## src/rtl/serial_rx.sv

```systemverilog
// serial_rx: start/N data LSB-first/even parity/stop receiver with valid/ready output and sticky overrun
module serial_rx #(
  parameter int N            = 8,
  parameter int CLKS_PER_BIT = 4
) (
  input  logic         clk,
  input  logic         rst,
  input  logic         s_in,
  input  logic         out_ready,
  output logic [N-1:0] p_out,
  output logic         out_valid,
  output logic         parity_err,
  output logic         frame_err,
  output logic         overrun
);
  localparam int CW = $clog2(CLKS_PER_BIT);
  localparam int BW = (N > 1) ? $clog2(N) : 1;
  typedef enum logic [2:0] {IDLE, START, DATA, PARITY, STOP} state_t;
  state_t         state;
  logic [CW-1:0]  cnt;
  logic [BW-1:0]  bits;
  logic [N-1:0]   shreg;
  logic           perr;
  logic           armed;
  logic           half;
  logic           full;
  assign half = cnt == CW'(CLKS_PER_BIT / 2 - 1);
  assign full = cnt == CW'(CLKS_PER_BIT - 1);
  always_ff @(posedge clk) begin
    if (rst) begin
      state      <= IDLE;
      cnt        <= '0;
      bits       <= '0;
      shreg      <= '0;
      perr       <= 1'b0;
      armed      <= 1'b0;
      p_out      <= '0;
      out_valid  <= 1'b0;
      parity_err <= 1'b0;
      frame_err  <= 1'b0;
      overrun    <= 1'b0;
    end else begin
      armed <= armed | s_in;
      if (out_valid && out_ready) out_valid <= 1'b0;
      case (state)
        IDLE: if (armed && !s_in) begin
          state <= START;
          cnt   <= '0;
        end
        START: if (half) begin
          cnt   <= '0;
          bits  <= '0;
          state <= s_in ? IDLE : DATA;
        end else cnt <= cnt + 1'b1;
        DATA: if (full) begin
          cnt   <= '0;
          shreg <= {s_in, shreg[N-1:1]};
          bits  <= bits + 1'b1;
          if (bits == BW'(N - 1)) state <= PARITY;
        end else cnt <= cnt + 1'b1;
        PARITY: if (full) begin
          cnt   <= '0;
          perr  <= ^shreg ^ s_in;
          state <= STOP;
        end else cnt <= cnt + 1'b1;
        STOP: if (full) begin
          cnt   <= '0;
          state <= IDLE;
          if (out_valid && !out_ready) overrun <= 1'b1;
          else begin
            p_out      <= shreg;
            parity_err <= perr;
            frame_err  <= !s_in;
            out_valid  <= 1'b1;
          end
        end else cnt <= cnt + 1'b1;
        default: state <= IDLE;
      endcase
    end
  end
endmodule

```

## config.mk

```make
export PLATFORM = asap7
export DESIGN_NAME = serial_rx
export DESIGN_NICKNAME = d
export VERILOG_FILES = /design/src/rtl/serial_rx.sv
export SDC_FILE = /design/constraint.sdc
export NUM_CORES = 1
export LEC_CHECK = 0
export ABC_AREA = 1
export ABC_CLOCK_PERIOD_IN_PS = 168
export BUFFER_PORTS_ARGS = -buffer_cell BUFx4_ASAP7_75t_R
export CORE_MARGIN = 2.5
export CORE_UTILIZATION = 50
export CORNER = BC
export DETAILED_ROUTE_END_ITERATION = 8
export PLACE_DENSITY = 0.73
export SLEW_MARGIN = 20
export SYNTH_ARGS = -nofsm -noshare
export SYNTH_HDL_FRONTEND = slang
export SYNTH_SLANG_ARGS = --single-unit
export TNS_END_PERCENT = 30
```

## constraint.sdc

```tcl
# times in ps, capacitances in fF
create_clock -name clk -period 168 [get_ports clk]
set_input_delay 33.6 -clock clk [delete_from_list [all_inputs] [get_ports clk]]
set_output_delay 33.6 -clock clk [all_outputs]
set_load 10 [all_outputs]
```

==> flow_metrics.env, run 1 <==
export IMPL_rows=24
export IMPL_clk_pin_slew_ps=22
export IMPL_drc_errors=0
export IMPL_areaGrowthSynthToFinish_pct=24.99
export IMPL_ir_drop_v=0.005950
export IMPL_critical_path_class="flop to flop"
export IMPL_maxCapViolations=0
export IMPL_fin_cells=266
export IMPL_power_mw=0.7321
export IMPL_violations="negative setup slack"
export IMPL_die_h_um=11.69
export IMPL_finalMaxSlewViolations=0
export IMPL_fmax_mhz=5921
export IMPL_place_congestion=0.4894
export IMPL_core_area_sq_um=43.04
export IMPL_hold_buffers=0
export IMPL_grt_total_usage_pct=3.634
export IMPL_synth_cells=177
export IMPL_grt_max_degree=23
export IMPL_fin_area_sq_um=28.01
export IMPL_grt_pass1_vias=1403
export IMPL_numPortBuffers=15
export IMPL_outcome="complete, but fails checks"
export IMPL_yosysUniqueCellTypes=24
export IMPL_vias=1493
export IMPL_drive_above_1_share_pct=45.41
export IMPL_post_route_period_util_pct=100.5
export IMPL_crit_path_start_kind="flop"
export IMPL_multi_input_area_sq_um=11.55
export IMPL_ant_nets=0
export IMPL_cts_path_max_buffers=2
export IMPL_tritoncts="done"
export IMPL_die_w_um=11.69
export IMPL_cts_buffers=5
export IMPL_clkLatencyLatePin_ps=38
export IMPL_place_inst=253
export IMPL_diodes=0
export IMPL_p_leak_nw=19.95
export IMPL_hpwlAfterDp_um=287
export IMPL_pwr_density_cell_nw_per_um2=26140
export IMPL_ff_latch_area_sq_um=8.806
export IMPL_synth_seq_cells=30
export IMPL_pin_count=16
export IMPL_cts_root_buffer="BUFx2"
export IMPL_critPathRequiredTime_ps=196
export IMPL_hold_viol_final=0
export IMPL_fin_ws_ps=-0.9014
export IMPL_synth_nets=181
export IMPL_worst_ep_arrival_time_ps=197
export IMPL_cp_end_kind="flop"
export IMPL_synth_ff_type="DFFHQNx1"
export IMPL_placed_cell_area_sq_um=26.68
export IMPL_start_util_pct=52.07
export IMPL_finalSetupTns_ps=-0.9014
export IMPL_drtPass1Iterations=2
export IMPL_drt_first_iter_violations=36
export IMPL_path_max_fanout=5
export IMPL_yosysSeqAreaShare_pct=39.04
export IMPL_rsz0062_at_grt="true"
export IMPL_tightest_slew_ps=37.40
export IMPL_hp_class="primary input to flop"
export IMPL_fillers=238
export IMPL_fin_nets=221
export IMPL_final_cell_mix="INVx1, NAND2x1, DFFHQNx1"
export IMPL_final_min_clock_period_ps=168.9
export IMPL_grt_pass1_wl_um=633
export IMPL_drt_total_wl_um=375
export IMPL_avgRoutedWirePerCell_um=1.410
export IMPL_netlist_area_sq_um=22.41
export IMPL_rrSetupSlack_ps=-0.9
export IMPL_synthArstFlopShare_pct=0
export IMPL_slew_headroom_pct=88.31
export IMPL_finalSetupViolCount=1
export IMPL_syn_avg_cell_area_sq_um=0.1266
export IMPL_cts_sinks=30
export IMPL_finClkSkew_ps=3.387
export IMPL_h_tree_depth=2
export IMPL_avgViaCountPerCell=5.613
export IMPL_ys_warn_count=1
export IMPL_overflow=0
export IMPL_pre_cts_ws_ps=0.5331
export IMPL_die_area_sq_um=136.8
export IMPL_final_common_cell="INVx1"
critical path, cell delays in order (launching register included):
cell and delay (ps):
DFFHQNx2 54, INVx2 13, NAND2x2 9, NOR2x2 12
NAND2x1 8, NAND2x1 17, NOR2x2 16, OR2x2 20
AOI21x1 8
layer usage:
metal / up-vias / wire length, um / track usage [%]
M5: 0 / 8 / 1.613
M1: 639 / - / -
M7: - / 0 / 0
M6: 0 / 0 / 0
M4: 12 / 37 / 1.813
M2: 793 / 156 / 7.912
M3: 49 / 173 / 6.480
report_power, final:
part	switching (mW)	internal [mW]	total, mW
sequential	0.0158	0.288	0.304
clock	0.100	0.0606	0.161
combinational	0.147	0.120	0.267
state kept, by name, indices dropped and copies added (netlist names):
| name | flops |
|---|---|
| perr | 1 |
| state | 3 |
| frame_err | 1 |
| p_out | 8 |
| bits | 3 |
| overrun | 1 |
| parity_err | 1 |
| shreg | 8 |
| armed | 1 |
| out_valid | 1 |
| cnt | 2 |
metrics by stage:
step	utilization [%]	hold slack, ps
after floorplan	-	37.88
after global placement	61.99	45.26
after detailed placement	61.99	45.87
after CTS	63.45	8.915
after global routing	65.07	8.078
final	65.07	10.52
cells in the mapped netlist, types with 2 or more instances:
cell | n | area share, %
DFFHQNx1 | 30 | 39
NAND2x1 | 28 | 11
OA21x2 | 5 | 2.3
NOR2x2 | 4 | 2.6
OR2x2 | 3 | 1.2
OAI21x1 | 6 | 3.1
OR4x1 | 2 | 0.91
XOR2x2 | 6 | 4.3
AND2x2 | 2 | 0.78
NAND3x1 | 3 | 2.1
AOI21x1 | 11 | 5.7
NOR2x1 | 5 | 2.0
INVx1 | 34 | 6.6
OA211x2 | 18 | 9.4
INVx2 | 3 | 0.78
BUFx2 | 4 | 1.3
AO21x1 | 5 | 2.0
NAND2x2 | 2 | 1.3
path summary, 6_finish.rpt:
check                           startpoint       to  cells past startpoint
worst min register to register        perr     perr                      2
worst min-delay path                   rst  bits[2]                      2
worst max-delay path              state[0]  bits[2]                      8
worst max register to register    state[0]  bits[2]                      8
timing repair:
action,in CTS,in global routing
setup buffers,0,5
endpoints found under the setup margin,0,9
gates resized for setup,0,3
logic make-up after synthesis:
kind of cell,synth area share [%]
AOI/OAI and AO/OA,23.88
DFF,39.04
and+or+nand+nor,21.80
buffers and inverters,10.28
xor gates and xnor gates,5.010
cell type report:
type	count	area share, %
flip-flops and latches	30	31.44
clock inverters	2	0.5206
clock buffers	6	1.718
inverters	37	5.986
well taps	48	4.997
repair buffers	40	14.11
multi-input cells	103	41.23
Power figures use the tool's default switching activity.
==> run 2: changes to the inputs <==
--- a/config.mk
+++ b/config.mk
@@ -8,11 +8,14 @@
 export ABC_AREA = 1
 export ABC_CLOCK_PERIOD_IN_PS = 168
 export BUFFER_PORTS_ARGS = -buffer_cell BUFx4_ASAP7_75t_R
+export CELL_PAD_IN_SITES_DETAIL_PLACEMENT = 1
+export CELL_PAD_IN_SITES_GLOBAL_PLACEMENT = 1
 export CORE_MARGIN = 2.5
-export CORE_UTILIZATION = 50
+export CORE_UTILIZATION = 42
 export CORNER = BC
 export DETAILED_ROUTE_END_ITERATION = 8
-export PLACE_DENSITY = 0.73
+export PLACE_DENSITY_LB_ADDON = 0.1
+export RECOVER_POWER = 25
 export SLEW_MARGIN = 20
 export SYNTH_ARGS = -nofsm -noshare
 export SYNTH_HDL_FRONTEND = slang
==> run 2 against run 1 <==
Highest routed layer unchanged. Critical path depth decreased by 1. Cell area shrank 0.21%. Die area is 11% higher. Register-to-register slack barely moved. Utilization decreased by 10 points. Setup slack better by 0.65 ps. Combinational power is 5% lower. Sequential cell count unchanged. The run still ends with negative setup slack unresolved. Sequential share of layout area about the same.
==> flow_metrics.env, run 2 (synthesis results as in run 1) <==
export IMPL_h_tree_depth=2
export IMPL_p_leak_nw=19.98
export IMPL_fillers=372
export IMPL_die_w_um=12.30
export IMPL_critPathRequiredTime_ps=203
export IMPL_cp_end_kind="flop"
export IMPL_drive_above_1_share_pct=44.04
export IMPL_hold_buffers=0
export IMPL_violations="negative setup slack"
export IMPL_final_cell_mix="INVx1, NAND2x1, DFFHQNx1"
export IMPL_path_max_fanout=12
export IMPL_pwr_density_cell_nw_per_um2=25240
export IMPL_areaGrowthSynthToFinish_pct=24.73
export IMPL_avgRoutedWirePerCell_um=1.493
export IMPL_pin_count=16
export IMPL_final_common_cell="INVx1"
export IMPL_fin_nets=222
export IMPL_clkLatencyLatePin_ps=37
export IMPL_ff_latch_area_sq_um=8.792
export IMPL_finClkSkew_ps=3.393
export IMPL_ir_drop_v=0.004681
export IMPL_die_area_sq_um=151.4
export IMPL_outcome="complete, but fails checks"
export IMPL_cts_buffers=5
export IMPL_place_congestion=0.5214
export IMPL_rsz0062_at_grt="true"
export IMPL_ant_nets=0
export IMPL_maxCapViolations=0
export IMPL_tightest_slew_ps=35.31
export IMPL_cts_sinks=30
export IMPL_die_h_um=12.30
export IMPL_fin_ws_ps=-0.2490
export IMPL_hold_viol_final=0
export IMPL_critPathMostFrequentCell="NAND2x1"
export IMPL_numPortBuffers=15
export IMPL_drc_errors=0
export IMPL_max_stage_delay_ps=53
export IMPL_grt_pass1_vias=1517
export IMPL_cts_path_max_buffers=2
export IMPL_cts_root_buffer="BUFx2"
export IMPL_worst_path_buf_inv=2
export IMPL_worst_ep_arrival_time_ps=203
export IMPL_crit_slowest_cell="DFFHQNx2"
export IMPL_drt_first_iter_violations=38
export IMPL_slew_headroom_pct=88.97
export IMPL_fin_util_pct=55.02
export IMPL_critical_path_class="flop to flop"
export IMPL_post_route_period_util_pct=100.1
export IMPL_avgViaCountPerCell=5.585
export IMPL_finalSetupTns_ps=-0.3259
export IMPL_hold_depth=2
export IMPL_grt_pass1_wl_um=683
export IMPL_cp_cell_sequence="INVx2 > NAND3x1 > NOR2x2 > NAND2x1 > BUFx6f > NAND2x1 > OA211x2"
export IMPL_whs_ps=10.94
export IMPL_final_min_clock_period_ps=168.2
export IMPL_hp_class="primary input to flop"
export IMPL_crit_path_start_kind="flop"
export IMPL_path_depth=7
export IMPL_overflow=0
export IMPL_drtPass1Iterations=2
export IMPL_diodes=0
export IMPL_multi_input_area_sq_um=11.36
export IMPL_start_util_pct=44.11
export IMPL_grt_max_degree=18
export IMPL_hpwlAfterDp_um=325.8
export IMPL_finalSetupViolCount=2
export IMPL_reg2reg_depth=7
export IMPL_grt_total_usage_pct=3.456
export IMPL_critPathTopFamily="simple AND/OR/NAND/NOR gates"
export IMPL_drt_total_wl_um=403
export IMPL_core_area_sq_um=50.80
export IMPL_top_regs="p_out x8, shreg x8"
export IMPL_tritoncts="done"
export IMPL_clk_pin_slew_ps=22
export IMPL_rows=26
export IMPL_finalMaxSlewViolations=0
export IMPL_vias=1508
export IMPL_fmax_mhz=5944
[run 2: cell count changes in the layout (fill, tap and decap cells not counted)]
cell and change:
BUFx2 +3, BUFx3 -1, BUFx4 -1, BUFx6f +1, DFFHQNx1 +1, DFFHQNx2 -1, INVx3 -2, NAND2x1 +1
NAND2x2 -1, NAND3x1 +1, NAND3x2 -1
[run 2: timing repair]
item,4_1_cts,5_1_grt
setup endpoints to repair,0,19
setup buffers,0,3
resized for setup,0,0
[run 2: area by class of cell]
cell class / count / area share (%)
timing repair buffer: 41 / 14.50
inverter: 37 / 5.999
clock buffer: 7 / 1.982
multi-input combinational: 103 / 40.64
tap: 52 / 5.425
sequential: 30 / 31.46
[run 2: final timing paths]
| kind | end | start | slack, ps |
|---|---|---|---|
| max | p_out[4] | state[2] | -0.2 |
| min | bits[2] | rst | 11 |
| max reg2reg | p_out[4] | state[2] | -0.2 |
| min reg2reg | perr | perr | 46 |
[run 2: routing by layer]
metal  up-vias  global-route usage, %  wire (um)
M4          13                  1.932         32
M5           0                 0.8919          8
M7           -                      0          0
M2         818                  7.505        182
M6           0                      0          0
M1         641                      -          -
M3          36                  6.486        179
[run 2: metrics by stage]
step	instances	setup slack (ps)	total power, mW	instance area (sq um)
4_1_cts	267	2.000	0.7079	27.67
2_1_floorplan	177	-1.657	0.4881	22.50
6_report	270	-0.2490	0.7055	27.95
5_1_grt	270	-4.825	0.7291	27.95
3_3_place_gp	260	-0.9110	0.5593	27.12
3_5_place_dp	260	-1.594	0.5627	27.12
[run 2: where the power goes]
part	internal [mW]	switching, mW
Clock	0.0619	0.0902
Sequential	0.288	0.0128
Combinational	0.108	0.145
Total	0.457	0.248
==> run 3: changes to the inputs <==
--- a/config.mk
+++ b/config.mk
@@ -6,7 +6,7 @@
 export NUM_CORES = 1
 export LEC_CHECK = 0
 export ABC_AREA = 1
-export ABC_CLOCK_PERIOD_IN_PS = 168
+export ABC_CLOCK_PERIOD_IN_PS = 140
 export BUFFER_PORTS_ARGS = -buffer_cell BUFx4_ASAP7_75t_R
 export CELL_PAD_IN_SITES_DETAIL_PLACEMENT = 1
 export CELL_PAD_IN_SITES_GLOBAL_PLACEMENT = 1
==> constraint.sdc (replaced) <==
# times in ps, capacitances in fF
create_clock -name clk -period 140 [get_ports clk]
set_input_delay 28 -clock clk [delete_from_list [all_inputs] [get_ports clk]]
set_output_delay 28 -clock clk [all_outputs]
set_load 2 [all_outputs]
==> run 3 against run 2 <==
The flow still finishes with violations (negative setup slack). Utilization is 2.5 points higher. Register-to-register slack worse by 29 ps. Clock power is 69% higher. Hold slack worse by 4.1 ps. Via count is 3.8% higher. Total power is 33% higher. Count of clock-buffer cells in the layout stayed put. Largest cell class unchanged.
==> flow_metrics.env, run 3 (synthesis results as in run 1) <==
export IMPL_outcome="complete, but fails checks"
export IMPL_violations="negative setup slack"
export IMPL_start_util_pct=44.11
export IMPL_cts_sinks=30
export IMPL_hold_buffers=0
export IMPL_pin_count=16
export IMPL_critPathRequiredTime_ps=177
export IMPL_hpwlAfterDp_um=339.1
export IMPL_ir_drop_v=0.005508
export IMPL_fin_util_pct=57.52
export IMPL_crit_path_start_kind="flop"
export IMPL_reg2reg_depth=7
export IMPL_final_min_clock_period_ps=168.8
export IMPL_tritoncts="done"
export IMPL_top_regs="p_out x8, shreg x8"
export IMPL_post_route_period_util_pct=120.5
export IMPL_drc_errors=0
export IMPL_grt_total_usage_pct=3.621
export IMPL_multi_input_area_sq_um=11.42
export IMPL_core_area_sq_um=50.80
export IMPL_final_common_cell="INVx1"
export IMPL_drt_total_wl_um=427
export IMPL_die_w_um=12.30
export IMPL_critical_path_class="flop to flop"
export IMPL_vias=1565
export IMPL_grt_pass1_vias=1609
export IMPL_ant_nets=0
export IMPL_fin_ws_ps=-28.76
export IMPL_crit_slowest_cell="DFFHQNx2"
export IMPL_areaGrowthSynthToFinish_pct=30.39
export IMPL_rows=26
export IMPL_max_stage_delay_ps=48
export IMPL_hp_class="primary input to flop"
export IMPL_fillers=402
export IMPL_whs_ps=6.822
export IMPL_hold_depth=2
export IMPL_finalMaxSlewViolations=0
export IMPL_numPortBuffers=15
export IMPL_drive_above_1_share_pct=47.35
export IMPL_pre_cts_ws_ps=-30.73
export IMPL_path_max_fanout=20
export IMPL_cp_end_kind="flop"
export IMPL_finClkSkew_ps=2.647
export IMPL_drtPass1Iterations=2
export IMPL_clkLatencyLatePin_ps=37
export IMPL_cts_buffers=5
export IMPL_fmax_mhz=5925
export IMPL_ff_latch_area_sq_um=8.792
export IMPL_pwr_density_cell_nw_per_um2=32150
export IMPL_overflow=0
export IMPL_place_congestion=0.5049
export IMPL_avgRoutedWirePerCell_um=1.536
export IMPL_drt_first_iter_violations=41
export IMPL_finalSetupViolCount=27
export IMPL_final_cell_mix="INVx1, BUFx3, NAND2x1, DFFHQNx1, OA211x2"
export IMPL_h_tree_depth=2
export IMPL_worst_ep_arrival_time_ps=205
export IMPL_grt_max_degree=23
export IMPL_grt_pass1_wl_um=720
export IMPL_avgViaCountPerCell=5.629
export IMPL_cts_path_max_buffers=2
export IMPL_rsz0062_at_grt="true"
export IMPL_die_h_um=12.30
export IMPL_hold_viol_final=0
export IMPL_slew_headroom_pct=87.84
export IMPL_maxCapViolations=0
export IMPL_clk_pin_slew_ps=20
export IMPL_place_inst=269
export IMPL_cp_cell_sequence="BUFx6f > NAND3x1 > NOR2x2 > NAND2x1 > BUFx6f > NAND2x1 > OA211x2"
export IMPL_p_leak_nw=21.84
export IMPL_fin_cells=278
export IMPL_power_mw=0.9395
export IMPL_die_area_sq_um=151.4
export IMPL_cts_root_buffer="BUFx2"
export IMPL_fin_nets=230
export IMPL_tightest_slew_ps=38.91
export IMPL_diodes=0
## run 3: cell types whose count changed in the layout (fill, tap and decap cells not counted), sizes merged
cell,change
BUF,+8
## run 3: timing repair
| item | 4_1_cts | 5_1_grt |
|---|---|---|
| pin swaps | 13 | 4 |
| resized for setup | 3 | 11 |
| setup buffers | 1 | 1 |
| setup endpoints to repair | 27 | 36 |
## run 3: report_power, final
part           switching [mW]  internal [mW]
logic                   0.182          0.143
clock network           0.113          0.144
registers              0.0127          0.345
total                   0.308          0.632
## run 3: final cells by class
| type | count | share of cell area, % |
|---|---|---|
| Multi-Input combinational cell | 103 | 39.07 |
| Timing Repair Buffer | 49 | 16.87 |
| Sequential cell | 30 | 30.09 |
| Tap cell | 52 | 5.190 |
| Clock buffer | 7 | 2.844 |
| Inverter | 37 | 5.938 |
## run 3: metrics by stage
step | area, sq um | setup TNS [ps]
5_1_grt | 29.22 | -734.7
2_1_floorplan | 22.50 | -599.6
3_5_place_dp | 27.91 | -657.5
6_report | 29.22 | -627.4
3_3_place_gp | 27.91 | -617.1
4_1_cts | 28.97 | -596.1
## run 3: worst paths after layout
path         slack, ps     start        to
max                -29  state[0]  p_out[6]
max reg2reg        -29  state[0]  p_out[6]
min reg2reg         46      perr      perr
min                  7       rst   bits[2]
## run 3: critical path, delay by kind of cell, from the launching register on
kind | cells | cell delay, ps
compound gates | 1 | 26
buf+inv | 2 | 37
flops | 1 | 48
simple gates | 4 | 50
## run 3: layer usage
metal	GRT usage (%)	part of all wire, %	vias to the layer above	routed length [um]
M7	0	0	-	0
M6	0	0	0	0
M5	0.7568	1.2	0	5
M4	2.038	8.4	9	36
M3	7.450	50	48	215
M2	7.250	40	851	170
M1	-	-	657	-
